### src/rtl/if_id_queue.sv
// IF/ID decoupling queue: circular FIFO of {pc, inst} pairs.
// Optional stall counter enabled by IF_ID_PERF_CNT_EN.
module if_id_queue #(
  parameter int DEPTH  = 2,
  parameter int DATA_W = 32
) (
  input  logic                     clk,
  input  logic                     rst,
  input  logic                     in_valid,
  output logic                     in_ready,
  input  logic [DATA_W-1:0]        in_pc,
  input  logic [DATA_W-1:0]        in_inst,
  output logic                     out_valid,
  input  logic                     out_ready,
  output logic [DATA_W-1:0]        out_pc,
  output logic [DATA_W-1:0]        out_pc4,
  output logic [DATA_W-1:0]        out_inst,
  input  logic                     flush,
  output logic [$clog2(DEPTH):0]   count
`ifdef IF_ID_PERF_CNT_EN
  ,
  output logic [31:0]              stall_cnt
`endif
);

  localparam int AW = $clog2(DEPTH);
  localparam int CW = AW + 1;

  logic [DATA_W-1:0] pc_q   [DEPTH];
  logic [DATA_W-1:0] inst_q [DEPTH];

  logic [AW-1:0] wr_ptr_q, wr_ptr_d;
  logic [AW-1:0] rd_ptr_q, rd_ptr_d;
  logic [CW-1:0] count_q, count_d;

  logic push;
  logic pop;

  // Handshake flags depend on registered state only
  assign in_ready  = (count_q < CW'(DEPTH));
  assign out_valid = (count_q != '0);
  assign count     = count_q;

  assign push = in_valid & in_ready & ~flush;
  assign pop  = out_valid & out_ready & ~flush;

  // Head fields, forced to a NOP at pc 0 when empty
  assign out_pc   = out_valid ? pc_q[rd_ptr_q]   : '0;
  assign out_inst = out_valid ? inst_q[rd_ptr_q] : '0;
  assign out_pc4  = out_pc + DATA_W'(4);

  // Next pointer and occupancy; flush wins over both handshakes
  always_comb begin
    wr_ptr_d = wr_ptr_q;
    rd_ptr_d = rd_ptr_q;
    count_d  = count_q;
    if (flush) begin
      wr_ptr_d = '0;
      rd_ptr_d = '0;
      count_d  = '0;
    end else begin
      if (push) wr_ptr_d = wr_ptr_q + AW'(1);
      if (pop)  rd_ptr_d = rd_ptr_q + AW'(1);
      if (push && !pop)
        count_d = count_q + CW'(1);
      else if (pop && !push)
        count_d = count_q - CW'(1);
    end
  end

  // Pointer and occupancy registers
  always_ff @(posedge clk or posedge rst) begin
    if (rst) begin
      wr_ptr_q <= '0;
      rd_ptr_q <= '0;
      count_q  <= '0;
    end else begin
      wr_ptr_q <= wr_ptr_d;
      rd_ptr_q <= rd_ptr_d;
      count_q  <= count_d;
    end
  end

  // Entry storage, written at the tail on push
  always_ff @(posedge clk or posedge rst) begin
    if (rst) begin
      for (int i = 0; i < DEPTH; i++) begin
        pc_q[i]   <= '0;
        inst_q[i] <= '0;
      end
    end else if (push) begin
      pc_q[wr_ptr_q]   <= in_pc;
      inst_q[wr_ptr_q] <= in_inst;
    end
  end

`ifdef IF_ID_PERF_CNT_EN
  logic [31:0] stall_cnt_q;
  logic        stall_hit;

  assign stall_hit = out_valid & ~out_ready & ~flush;
  assign stall_cnt = stall_cnt_q;

  // Saturating count of cycles where ID holds off a valid head
  always_ff @(posedge clk or posedge rst) begin
    if (rst)
      stall_cnt_q <= '0;
    else if (stall_hit && stall_cnt_q != 32'hFFFF_FFFF)
      stall_cnt_q <= stall_cnt_q + 32'd1;
  end
`endif

endmodule

### config.mk
export PLATFORM = ihp-sg13g2
export DESIGN_NAME = if_id_queue
export DESIGN_NICKNAME = d
export VERILOG_FILES = /design/src/rtl/if_id_queue.sv
export SDC_FILE = /design/constraint.sdc
export NUM_CORES = 1
export LEC_CHECK = 0
export BUFFER_PORTS_ARGS = -buffer_cell sg13g2_buf_2
export CORE_AREA = 24 24 182 185
export DETAILED_ROUTE_END_ITERATION = 8
export DIE_AREA = 0 0 206 209
export PLACE_DENSITY = 0.72
export REMOVE_ABC_BUFFERS = 1
export SYNTH_ARGS = -nofsm -noshare
export SYNTH_HDL_FRONTEND = slang
export SYNTH_SLANG_ARGS = --single-unit
### constraint.sdc
create_clock -name clk -period 7.6 [get_ports clk]
set_clock_uncertainty 0.1 [all_clocks]
set_input_delay 1.14 -clock clk [delete_from_list [all_inputs] [get_ports clk]]
set_output_delay 1.14 -clock clk [all_outputs]
set_load 0.1 [all_outputs]
-- Yosys cells after proc, flatten, opt, wreduce, memory -nomap -nowiden
Cells that the tools add are included.
- register bits: 132
- bits of input ports: 69
- output and inout bits: 100
- logic and storage cells: 51
- add/sub/neg operators: 5
- order comparisons: 4
- mux-type cells: 19
- bitwise gates (word level): 7
- reduce and logical (&&, ||, !) cells: 9
- operators by type and width (operator ; number):
    $mux 32 ; 9
    $bwmux 64 ; 2
    $add 32x3->32 const B ; 1
    $demux 32 s1 ; 1
    $mux 2 ; 3
    $reduce_bool 2->1 ; 3
    $and 1x1->1 ; 4
    $ge 2x2->1 const B ; 2
    $mux 1 ; 4
    $not 1->2 ; 2
    $logic_and 1x1->1 ; 3
    $reduce_bool 3->1 ; 1
    $add 1x1->1 const B ; 2
    $add 2x1->2 const B ; 1
    $logic_not 1->1 ; 2
    $lt 2x1->1 const B ; 1
    $lt 2x2->1 const B ; 1
    $sub 2x1->2 const B ; 1
    $not 1->1 ; 1

-- Logic depth before layout (Yosys ltp)
Gate-level depths: netlist (run 1).
- word-level depth: 8
- mapped depth: 10

-- Least setup slack after synthesis (run 1)
OpenSTA, ideal clock, no wires.
- path type: flip-flop to output port
- start: register count_q[1], in the netlist count[1]
- end: output port out_pc4[25]
- arrival time: 2708 ps
- slack: 3652 ps
- cell stages (with the launch flop): 8
- path buffers: 1
- cells stage by stage: dfrbpq_1 nor2_1 inv_1 and2_1 buf_1 nand2_1 nor4_1 xor2_1
- longest elaborated chain between the ends: 3
- ends and longest elaborated chain (what ; RTL line ; RTL):
    from (decl) ; 34 ; logic [CW-1:0] count_q, count_d;
    from (signal assigned) ; 80 ; count_q <= count_d;
    $reduce_bool 2->1 ; 41 ; assign out_valid = (count_q != '0);
    named net out_valid ; 13 ; output logic out_valid,
    $mux 32 ; 48 ; assign out_pc = out_valid ? pc_q[rd_ptr_q] : '0;
    named net out_pc[19] ; 15 ; output logic [DATA_W-1:0] out_pc,
    $add 32x3->32 ; 50 ; assign out_pc4 = out_pc + DATA_W'(4);
    to (decl) ; 16 ; output logic [DATA_W-1:0] out_pc4,
The timed path passes the listed nets, and every way through them passes these cells.

-- Worst setup path in the final report (run 1)
- start: register rd_ptr_q
- end: output port out_pc4[31]
- longest elaborated chain between the ends: 6
- ends and longest elaborated chain (what ; RTL line ; RTL):
    from (decl) ; 33 ; logic [AW-1:0] rd_ptr_q, rd_ptr_d;
    from (signal assigned) ; 79 ; rd_ptr_q <= rd_ptr_d;
    $not 1->2 (implied by the code) ; 48 ;
    $mux 32 (implied by the code) (3 in a row) ; 48 ;
    $mux 32 ; 48 ;
    $add 32x3->32 ; 50 ;
No other way between the ends. The select of a mux whose other input is x is not followed.

==> results.tsv, run 1 <==
metric	value	unit
critPathMostFrequentCell	buf_1	
min_path_cells	1	
hold_viol	0	
critPathCaptureType	output pin	
multi_input_comb_area	5230	µm²
postSynthRegisterBits	132	
port_buffer_count	168	
clk-insertion-delay-late	0.37	ns
critical_path.max_fanout	8	
root_buffer	buf_8	
antenna_left	0	
power_density	173	nW/µm²
wl	27200	µm
min-delay-start	inst_q[19]	
clock_tree.buffer_depth	3	
fanout_violations	1	
routed-wl-metal4	589	µm
crit_path_max_incr_delay	0.34	ns
globalRouteOverflowTotal	0	
dp_hpwl	21400	µm
floorplan.initialDensity	50.0	%
floorplan.rows	41	
drt-initial-drc-count	244	
critical_path_buf_inv_count	6	
grt_setup_unrepaired	false	
grt_start_max_net_pins	17	
mappedNetlistArea	12200	µm²
drc_errors	0	
yosys_warnings	1	
vias_in_the_first_global_route	5898	
area_delta_synth_final	25.6	%
totalNegativeSetupSlack	0	ns
clock.fmax	0.244	GHz
grt_use_metal4	0.111	%
final_min_period_over_clock_period	53.9	%
ios	169	
final_design_area_no_fill	15400	µm²
worstMarginPinSlew	0.411	ns
drive_gt1_share	25.3	%
power.leakage	693	nW
core_area	24500	µm²
globalRoute.busiestLayer	Metal2	
detail_route.first_pass.iterations	4	
gr-usage-all-layers	8.47	%
critical_path_class	reg2out	
hold_slack	0.215	ns
gp_congestion	0.549	
die_outline_width	206	µm
route.detailed.vias_per_inst	6.19	
die_ar	43100	µm²
htree_num_levels	5	
critPathArrivalTime	2.86	ns
postSynthAreaPerCell	19.7	µm²
cpMaxStageDelayCell	a221oi_1	
gr-usage-metal3	14.0	%
status	complete, but fails checks	
clock_sinks	132	
post-route-util	62.8	%
metal2_track_utilization_from_global_routing	20.4	%
synthDominantAreaCellType	dfrbpq_1	
dr_total_vias	5393	
yosys_most_used_dff	dfrbpq_1	
hold_path_end	inst_q[19]	
timing.final.setup_violations	0	
cts_buffers	49	
postPlaceCellArea	13800	µm²
cpLargestDelayFamily	buffers and inverters	
length_in_cells_of_the_worst_reg_to_reg_path	9	
antennaDiodeCount	0	
n_fill_cell	1187	
regToRegSetupSlack	5.61	ns
max_slew_margin	83.6	%
netlist_top_cells_count	132 x dfrbpq_1, 132 x mux2_1, 73 x nand2_1	
cts.repair_timing.setup_buffer_count	0	
cts_tree	built	
routed-wl-metal3	12400	µm
dieHeight	209	µm
timing.critical_path.cells	buf_1, buf_1, buf_1, buf_1, buf_1, nand3_1, a221oi_1, nand3_1, nor4_1, xor2_1, buf_2	
worst_setup_path_start_kind	flop	
cts_repair_resize_count	0	
post-route-min-period	4.10	ns
wire_length_of_the_first_global_routing_pass	41900	µm
post_synth_num_cell_types	29	
tap_count	0	
netlist_instances	620	
synthDominantCellAreaShare	52.8	%
crit-reg2reg-launch	count[1]	
worst_ep_required_time	6.36	ns
final-max-slew-violation-count	0	
crit-reg2reg-capture	inst_q[7]	
vdd.ir_drop.worst	1.95	mV
antenna_violations_before_repair	0	
cts-hold-fix-buffers	0	
wl_per_cell	31.3	µm
route.layer.metal2.wl	14300	µm
violations	max-fanout violations	
hold_path.class	reg2reg	
final-seq-area	6470	µm²
cap_violations	0	
synth_top_cells_by_area	dfrbpq_1 53%, mux2_1 20%, a21oi_1 4.4%	
clk_pin_slew_worst_paths	0.03	ns
seq_area_frac_synth	52.8	%
finish.net_count	938	
## where the power goes
group | switching (W) | internal [W]
clock | 0.000258 | 0.000625
sequential | 0.0000772 | 0.00118
combinational | 0.000330 | 0.000182
total | 0.000665 | 0.00199
## cell families (layout without fill, tap and decap cells)
family                    Yosys count  in the layout  synth area share [%]
AOI/OAI and AO/OA                  73             73                  5.75
xor gates and xnor gates           30             30                  3.56
buffers and inverters              59            310                  4.43
DFF                               132            132                  52.8
muxes                             134            134                  19.9
and+or+nand+nor                   192            192                  13.5
## sequential cells by signal, summed over array words and instances (netlist names)
signal and count:
inst_q 64, pc_q 64, count 2, rd_ptr_q 1, wr_ptr_q 1
## worst max path at each step
stage / cells past startpoint / start / end
floorplan: 7 / count[0] / out_pc4[31]
global route: 11 / rd_ptr_q / out_pc4[31]
CTS: 11 / rd_ptr_q / out_pc4[31]
global placement: 11 / rd_ptr_q / out_pc4[31]
detailed placement: 11 / rd_ptr_q / out_pc4[31]
finish: 11 / rd_ptr_q / out_pc4[31]
## cell usage in the layout (no fill, tap or decap), types with 3 or more instances in the layout
cell type	count
a21oi_1	60
a221oi_1	6
and2_1	3
buf_1	75
buf_16	16
buf_2	168
buf_8	33
dfrbpq_1	132
inv_1	18
mux2_1	132
nand2_1	73
nand2b_1	58
nand3_1	13
nand3b_1	7
nand4_1	5
nor2_1	9
nor2b_1	3
nor3_1	9
nor4_1	8
o21ai_1	4
xnor2_1	12
xor2_1	18
## final cells by class
| class | count | share of cell area (%) |
|---|---|---|
| Clock buffer | 49 | 9.79 |
| Inverter | 14 | 0.496 |
| Sequential cell | 132 | 42.1 |
| Clock inverter | 4 | 0.142 |
| Timing Repair Buffer | 243 | 13.5 |
| Multi-Input combinational cell | 429 | 34.0 |
## worst register-to-register path, stage by stage, from the launching register on
cell	delay (ns)
dfrbpq_1	0.20
inv_1	0.07
nand2_1	0.09
nor2_1	0.05
nand2_1	0.16
buf_1	0.21
buf_1	0.24
buf_1	0.26
buf_1	0.26
mux2_1	0.21
## routing by layer
metal | part of all wire, % | vias up
Metal5 | 0.018 | -
Metal4 | 2.2 | 2
Metal3 | 45 | 115
Metal2 | 52 | 2538
Metal1 | - | 2738
## through the flow
step | cells | total power, W | setup WS [ns]
6_report | 871 | 0.00265 | 3.50
5_1_grt | 871 | 0.00274 | 3.30
4_1_cts | 871 | 0.00267 | 3.54
3_5_place_dp | 818 | 0.00178 | 3.94
3_3_place_gp | 818 | 0.00176 | 4.08
2_1_floorplan | 575 | 0.00168 | 2.01
Note: power is estimated with default switching activity, not from simulation.
==> run 2, diff against run 1 <==
- ABC_AREA: not set -> 1
- CORE_AREA: 24 24 182 185 -> 24 24 183 186
- DIE_AREA: 0 0 206 209 -> 0 0 207 210
- PLACE_DENSITY: 0.72 -> 0.74
- clock period: 7.6 -> 3.3 ns (I/O delays scaled with it)
==> run 2 against run 1 <==
Against the previous run:
- the flow still finishes with violations (max-fanout violations)
- critical path type unchanged
- setup slack lost 3.3 ns
- first-iteration DRC count grew 19%
- worst hold slack worse by 0.029 ns
- non-clock buffer count increased by 30
- clock power rose by 130%
- largest cell class unchanged
==> results.tsv, run 2 <==
metric	value	unit	change
die_ar	43500	µm²	was 43100 µm²
timing.final.setup_violations	0		unchanged
root_buffer	buf_8		unchanged
fanout_violations	1		unchanged
power.leakage	695	nW	was 693 nW
fin_total_pwr	0.00874	W	was 0.00265 W
detail_route.first_pass.iterations	4		unchanged
die_outline_width	207	µm	was 206 µm
antennaDiodeCount	0		unchanged
dieHeight	210	µm	was 209 µm
gp_congestion	0.539		was 0.549
postSynthRegisterBits	132		unchanged
globalRouteOverflowTotal	0		unchanged
max_slew_margin	86.3	%	was 83.6%
critical_path.max_fanout	7		was 8
violations	max-fanout violations		unchanged
final_cell_count_no_fill	1098		was 871
vias_in_the_first_global_route	6204		was 5898
cap_violations	0		unchanged
ios	169		unchanged
status	complete, but fails checks		unchanged
worstMarginPinSlew	0.343	ns	was 0.411 ns
post-route-util	64.4	%	was 62.8%
clk-insertion-delay-late	0.37	ns	about the same
htree_num_levels	5		unchanged
seq_area_frac_synth	53.4	%	was 52.8%
hold_viol	0		unchanged
cts_tree	built		unchanged
synth_top_cells_by_area	dfrbpq_1 53%, o21ai_1 13%, nand2_1 9.0%		was dfrbpq_1 53%, mux2_1 20%, a21oi_1 4.4%
clk_pin_slew_worst_paths	0.02	ns	was 0.03 ns
synthDominantCellAreaShare	53.4	%	was 52.8%
dp_hpwl	21000	µm	was 21400 µm
yosys_most_used_dff	dfrbpq_1		unchanged
totalNegativeSetupSlack	0	ns	unchanged
drive_gt1_share	23.0	%	was 25.3%
clock_sinks	132		unchanged
drt-initial-drc-count	290		was 244
netlist_top_cells_count	178 x o21ai_1, 150 x nand2_1, 140 x inv_1		was 132 x dfrbpq_1, 132 x mux2_1, 73 x nand2_1
cell_with_the_most_instances_after_synthesis	o21ai_1		
power_density	538	nW/µm²	was 173 nW/µm²
numPlacedInstances	1033		was 818
finish.net_count	1165		was 938
core_area	25200	µm²	was 24500 µm²
floorplan.rows	42		was 41
final_min_period_over_clock_period	93.6	%	
most-common-layout-cells	178 x o21ai_1, 157 x buf_2, 150 x nand2_1		was 168 x buf_2, 132 x mux2_1, 132 x dfrbpq_1
worst_setup_path_start_kind	flop		unchanged
worst_ep_required_time	2.70	ns	was 6.36 ns
final_common_cell	o21ai_1		was buf_2
final-max-slew-violation-count	0		unchanged
hold_slack	0.186	ns	was 0.215 ns
port_buffer_count	168		unchanged
hold_path.class	reg2reg		unchanged
wl	26900	µm	was 27200 µm
route.detailed.vias_per_inst	5.51		was 6.19
critPathArrivalTime	2.49	ns	was 2.86 ns
critical_path_class	reg2out		unchanged
mappedNetlistArea	12100	µm²	was 12200 µm²
post-route-min-period	3.09	ns	
tap_count	0		unchanged
vdd.ir_drop.worst	15.0	mV	was 1.95 mV
n_fill_cell	1276		was 1187
synthDominantAreaCellType	dfrbpq_1		unchanged
wire_length_of_the_first_global_routing_pass	41200	µm	was 41900 µm
postSynthAreaPerCell	14.7	µm²	was 19.7 µm²
netlist_instances	824		was 620
cts-hold-fix-buffers	0		unchanged
drc_errors	0		unchanged
antenna_left	0		unchanged
antenna_violations_before_repair	0		unchanged
grt_setup_unrepaired	false		unchanged
cts_buffers	49		unchanged
clock_tree.buffer_depth	3		unchanged
post_synth_num_cell_types	26		was 29
clock.fmax	0.324	GHz	
dr_total_vias	6052		was 5393
critPathCaptureType	output pin		unchanged
yosys_warnings	1		unchanged
grt_start_max_net_pins	17		unchanged
wl_per_cell	24.5	µm	was 31.3 µm
area_delta_synth_final	34.0	%	was 25.6%
gr-usage-all-layers	8.15	%	was 8.47%
floorplan.initialDensity	48.0	%	was 50.0%
-- run 2: cell types whose count changed after synthesis, moves of 35 or more --
| cell | previous run | this run |
|---|---|---|
| nand2b_1 | 58 | 5 |
| inv_1 | 14 | 140 |
| mux2_1 | 132 | 3 |
| nand2_1 | 73 | 150 |
| nor2_1 | 9 | 44 |
| o21ai_1 | 4 | 178 |
-- run 2: through the flow --
stage | area (µm²) | setup WS (ns)
after floorplan | 11600 | -1.78
after global placement | 14600 | 0.180
after detailed placement | 14600 | 0.0510
after CTS | 16100 | 0.0332
after global routing | 16200 | 0.0126
final | 16200 | 0.210
-- run 2: repair_timing --
action                     CTS  global route
gates resized for setup      1            12
setup endpoints to repair   10            13
setup buffers                4             8
gates cloned                 0             0
pin swaps                    1             6
-- run 2: cell type report --
| type | instances | area (µm²) | share of cell area (%) |
|---|---|---|---|
| Inverter | 143 | 802 | 4.94 |
| Sequential cell | 132 | 6470 | 39.8 |
| Clock inverter | 4 | 21.8 | 0.134 |
| Timing Repair Buffer | 273 | 3050 | 18.8 |
| Clock buffer | 49 | 1500 | 9.26 |
| Multi-Input combinational cell | 497 | 4390 | 27.0 |
-- run 2: cell families after synthesis --
family                    count (synthesis)  share of synthesized area [%]
buffers and inverters                   195                           10.6
muxes                                     3                          0.449
xor gates and xnor gates                 17                           2.04
AOI/OAI and AO/OA                       231                           17.5
and+or+nand+nor                         246                           16.0
DFF                                     132                           53.4
-- run 2: path summary, 6_finish.rpt --
kind                            start     endpoint  slack, ns  cells past startpoint
setup / recovery             count[1]  out_pc4[23]       0.21                     16
hold / removal             inst_q[32]   inst_q[32]       0.19                      2
setup reg to reg             count[1]   inst_q[54]       1.58                      9
hold reg to reg            inst_q[32]   inst_q[32]       0.19                      2
max in group asynchronous         rst     pc_q[26]       1.83                      6
min in group asynchronous         rst   inst_q[55]       0.32                      2
-- run 2: where the power goes --
group | switching (W) | total [W] | internal [W]
sequential | 0.000227 | 0.00328 | 0.00305
combinational | 0.00249 | 0.00344 | 0.000946
clock | 0.000582 | 0.00202 | 0.00144
-- run 2: routing by layer --
| metal | wire length [µm] | vias to the layer above | track usage, % |
|---|---|---|---|
| Metal3 | 12300 | 94 | 13.6 |
| Metal4 | 459 | 0 | 0 |
| Metal2 | 14100 | 2700 | 19.5 |
| Metal1 | - | 3258 | - |
| Metal5 | 0 | - | 0 |
-- run 2: critical path: stages, from the launching register on --
cell and delay [ns]:
dfrbpq_1 0.23, inv_8 0.04, nand2_2 0.08, buf_2 0.11
nand3_1 0.11, nor3_2 0.12, nand4_1 0.19, nor3_2 0.14
nand4_1 0.11, buf_4 0.12, nor3_2 0.19, buf_1 0.12
nand2_1 0.08, inv_1 0.07, nand3_1 0.09, xnor2_1 0.19
buf_16 0.14
==> run 3, diff against run 2 <==
- CORE_AREA: 24 24 183 186 -> 24 24 181 184
- DIE_AREA: 0 0 207 210 -> 0 0 205 208
- PLACE_DENSITY: 0.74 -> 0.72
- REMOVE_ABC_BUFFERS: 1 -> not set
- clock period: 3.3 -> 3.8 ns (I/O delays scaled with it)
==> run 3 against run 2 <==
Against the previous run:
- clock-buffer cell count unchanged
- critical path type unchanged
- non-clock buffer count down 10
- largest power group unchanged
- utilization is 0.91 points higher
- sequential share of layout area grew 0.89 points
- the flow still finishes with violations (max-fanout violations)
==> results.tsv, run 3 (synthesis results as in run 2) <==
metric	value	unit	change
final_cell_count_no_fill	1088		was 1098
most-common-layout-cells	178 x o21ai_1, 158 x buf_2, 150 x nand2_1		was 178 x o21ai_1, 157 x buf_2, 150 x nand2_1
worst_setup_path_start_kind	flop		unchanged
clock_sinks	132		unchanged
n_fill_cell	1235		was 1276
wl_per_cell	24.1	µm	was 24.5 µm
cpLargestDelayFamily	simple AND/OR/NAND/NOR gates		unchanged
tap_count	0		unchanged
dr_total_vias	6023		was 6052
clock.fmax	0.279	GHz	
final_common_cell	o21ai_1		unchanged
final-max-slew-violation-count	0		unchanged
globalRouteOverflowTotal	0		unchanged
hold_path.class	reg2reg		unchanged
route.detailed.vias_per_inst	5.54		was 5.51
worstMarginPinSlew	0.299	ns	was 0.343 ns
floorplan.rows	41		was 42
gp_congestion	0.556		was 0.539
drc_errors	0		unchanged
cap_violations	0		unchanged
critical_path_class	reg2out		unchanged
critPathCaptureType	output pin		unchanged
hold_path_end	pc_q[63]		was inst_q[32]
wire_length_of_the_first_global_routing_pass	40700	µm	was 41200 µm
violations	max-fanout violations		unchanged
critical_path_buf_inv_count	5		was 6
root_buffer	buf_8		unchanged
post-route-min-period	3.59	ns	
power_density	470	nW/µm²	was 538 nW/µm²
cts_tree	built		unchanged
timing.final.setup_violations	0		unchanged
core_area	24300	µm²	was 25200 µm²
length_in_cells_of_the_worst_reg_to_reg_path	9		unchanged
min-delay-start	pc_q[63]		was inst_q[32]
cts_buffers	49		unchanged
grt_setup_unrepaired	false		unchanged
fanout_violations	1		unchanged
postPlaceCellArea	14300	µm²	was 14600 µm²
dp_hpwl	20500	µm	was 21000 µm
hold_slack	0.186	ns	about the same
critPathMostFrequentCell	nor3_2		unchanged
numPlacedInstances	1030		was 1033
drive_gt1_share	23.3	%	was 23.0%
antennaDiodeCount	0		unchanged
status	complete, but fails checks		unchanged
critical_path.max_fanout	8		was 7
drt-initial-drc-count	269		was 290
dp_worst_setup_slack	0.257	ns	was 0.0510 ns
finish.net_count	1155		was 1165
power.leakage	650	nW	was 695 nW
min_path_cells	2		unchanged
hold_viol	0		unchanged
syn_nets	893		
final_design_area_no_fill	15900	µm²	was 16200 µm²
timing.critical_path.cells	inv_4, buf_1, nand2b_1, nand3_1, nor3_2, nand4_1, nor3_2, nand4_1, buf_2, nor3_2, nand3_1, buf_4, nor3_2, xnor2_1, buf_16		was inv_8, nand2_2, buf_2, nand3_1, nor3_2, nand4_1, nor3_2, nand4_1, buf_4, nor3_2, buf_1, nand2_1, inv_1, nand3_1, xnor2_1, buf_16
cts_repair_resize_count	0		was 1
vias_in_the_first_global_route	6193		was 6204
die_ar	42600	µm²	was 43500 µm²
critPathArrivalTime	2.92	ns	was 2.49 ns
max_slew_margin	88.1	%	was 86.3%
clk_pin_slew_worst_paths	0.02	ns	about the same
dieHeight	208	µm	was 210 µm
area_delta_synth_final	31.1	%	was 34.0%
clock_tree.buffer_depth	3		unchanged
worst_ep_required_time	3.13	ns	was 2.70 ns
cpMaxStageDelayCell	dfrbpq_1		unchanged
floorplan.initialDensity	49.8	%	was 48.0%
gr-usage-all-layers	8.26	%	was 8.15%
htree_num_levels	5		unchanged
port_buffer_count	168		unchanged
antenna_left	0		unchanged
vdd.ir_drop.worst	6.30	mV	was 15.0 mV
detail_route.first_pass.iterations	4		unchanged
crit-reg2reg-launch	count[1]		unchanged
wl	26300	µm	was 26900 µm
layout_setup_ws	0.211	ns	was 0.210 ns
final_min_period_over_clock_period	94.5	%	
regToRegSetupSlack	2.08	ns	was 1.58 ns
crit-reg2reg-capture	inst_q[54]		unchanged
clk-insertion-delay-late	0.37	ns	about the same
crit_path_max_incr_delay	0.26	ns	was 0.23 ns
grt_start_max_net_pins	17		unchanged
ios	169		unchanged
fin_total_pwr	0.00746	W	was 0.00874 W
die_outline_width	205	µm	was 207 µm
antenna_violations_before_repair	0		unchanged
[run 3: changes by cell type in the layout (fill, tap and decap cells not counted), sizes merged]
cell	change
buf	-10
[run 3: final cells by class]
type | count | area, µm² | area share, %
inverters | 143 | 806 | 5.07
repair buffers | 263 | 2640 | 16.6
multi-input cells | 497 | 4440 | 28.0
clock buffers | 49 | 1500 | 9.47
clock inverters | 4 | 21.8 | 0.137
flip-flops and latches | 132 | 6470 | 40.7
[run 3: power by group]
part           switching, W  internal (W)
sequential         0.000192       0.00265
combinational       0.00215      0.000709
clock              0.000508       0.00125
total               0.00285       0.00461
[run 3: worst max-delay path by stage]
stage | from | endpoint | slack, ns | depth (start not counted)
floorplan | count[1] | out_pc4[29] | -0.07 | 13
finish | rd_ptr_q | out_pc4[29] | 0.21 | 15
CTS | rd_ptr_q | out_pc4[30] | 0.03 | 16
global placement | rd_ptr_q | out_pc4[30] | 0.42 | 15
detailed placement | rd_ptr_q | out_pc4[30] | 0.26 | 15
global route | rd_ptr_q | out_pc4[30] | 0.01 | 17
[run 3: through the flow]
step | TNS [ns] | utilization, %
final | 0 | 65.3
after floorplan | -0.137 | -
after global routing | 0 | 65.3
after detailed placement | 0 | 58.8
after CTS | 0 | 65.2
after global placement | 0 | 58.8
[run 3: metal layers]
metal	GRT usage (%)	share of wire (%)	wire (µm)	vias to the layer above
Metal1	-	-	-	3239
Metal3	13.3	46	12000	88
Metal4	0	1.3	354	0
Metal2	20.5	53	13900	2696
Metal5	0	0	0	-
[run 3: worst register-to-register path: stages, from the launching register on]
cell and delay, ns:
dfrbpq_1 0.22, inv_8 0.04, nand3_1 0.11, inv_1 0.09, nand2b_1 0.24, buf_1 0.21, buf_1 0.15, buf_1 0.15
buf_1 0.17, o21ai_1 0.11
[run 3: what timing repair did]
item | in CTS | in global routing
pin swaps | 1 | 2
hold buffers | 0 | 0
setup buffers | 2 | 3
endpoints found under the setup margin | 5 | 10
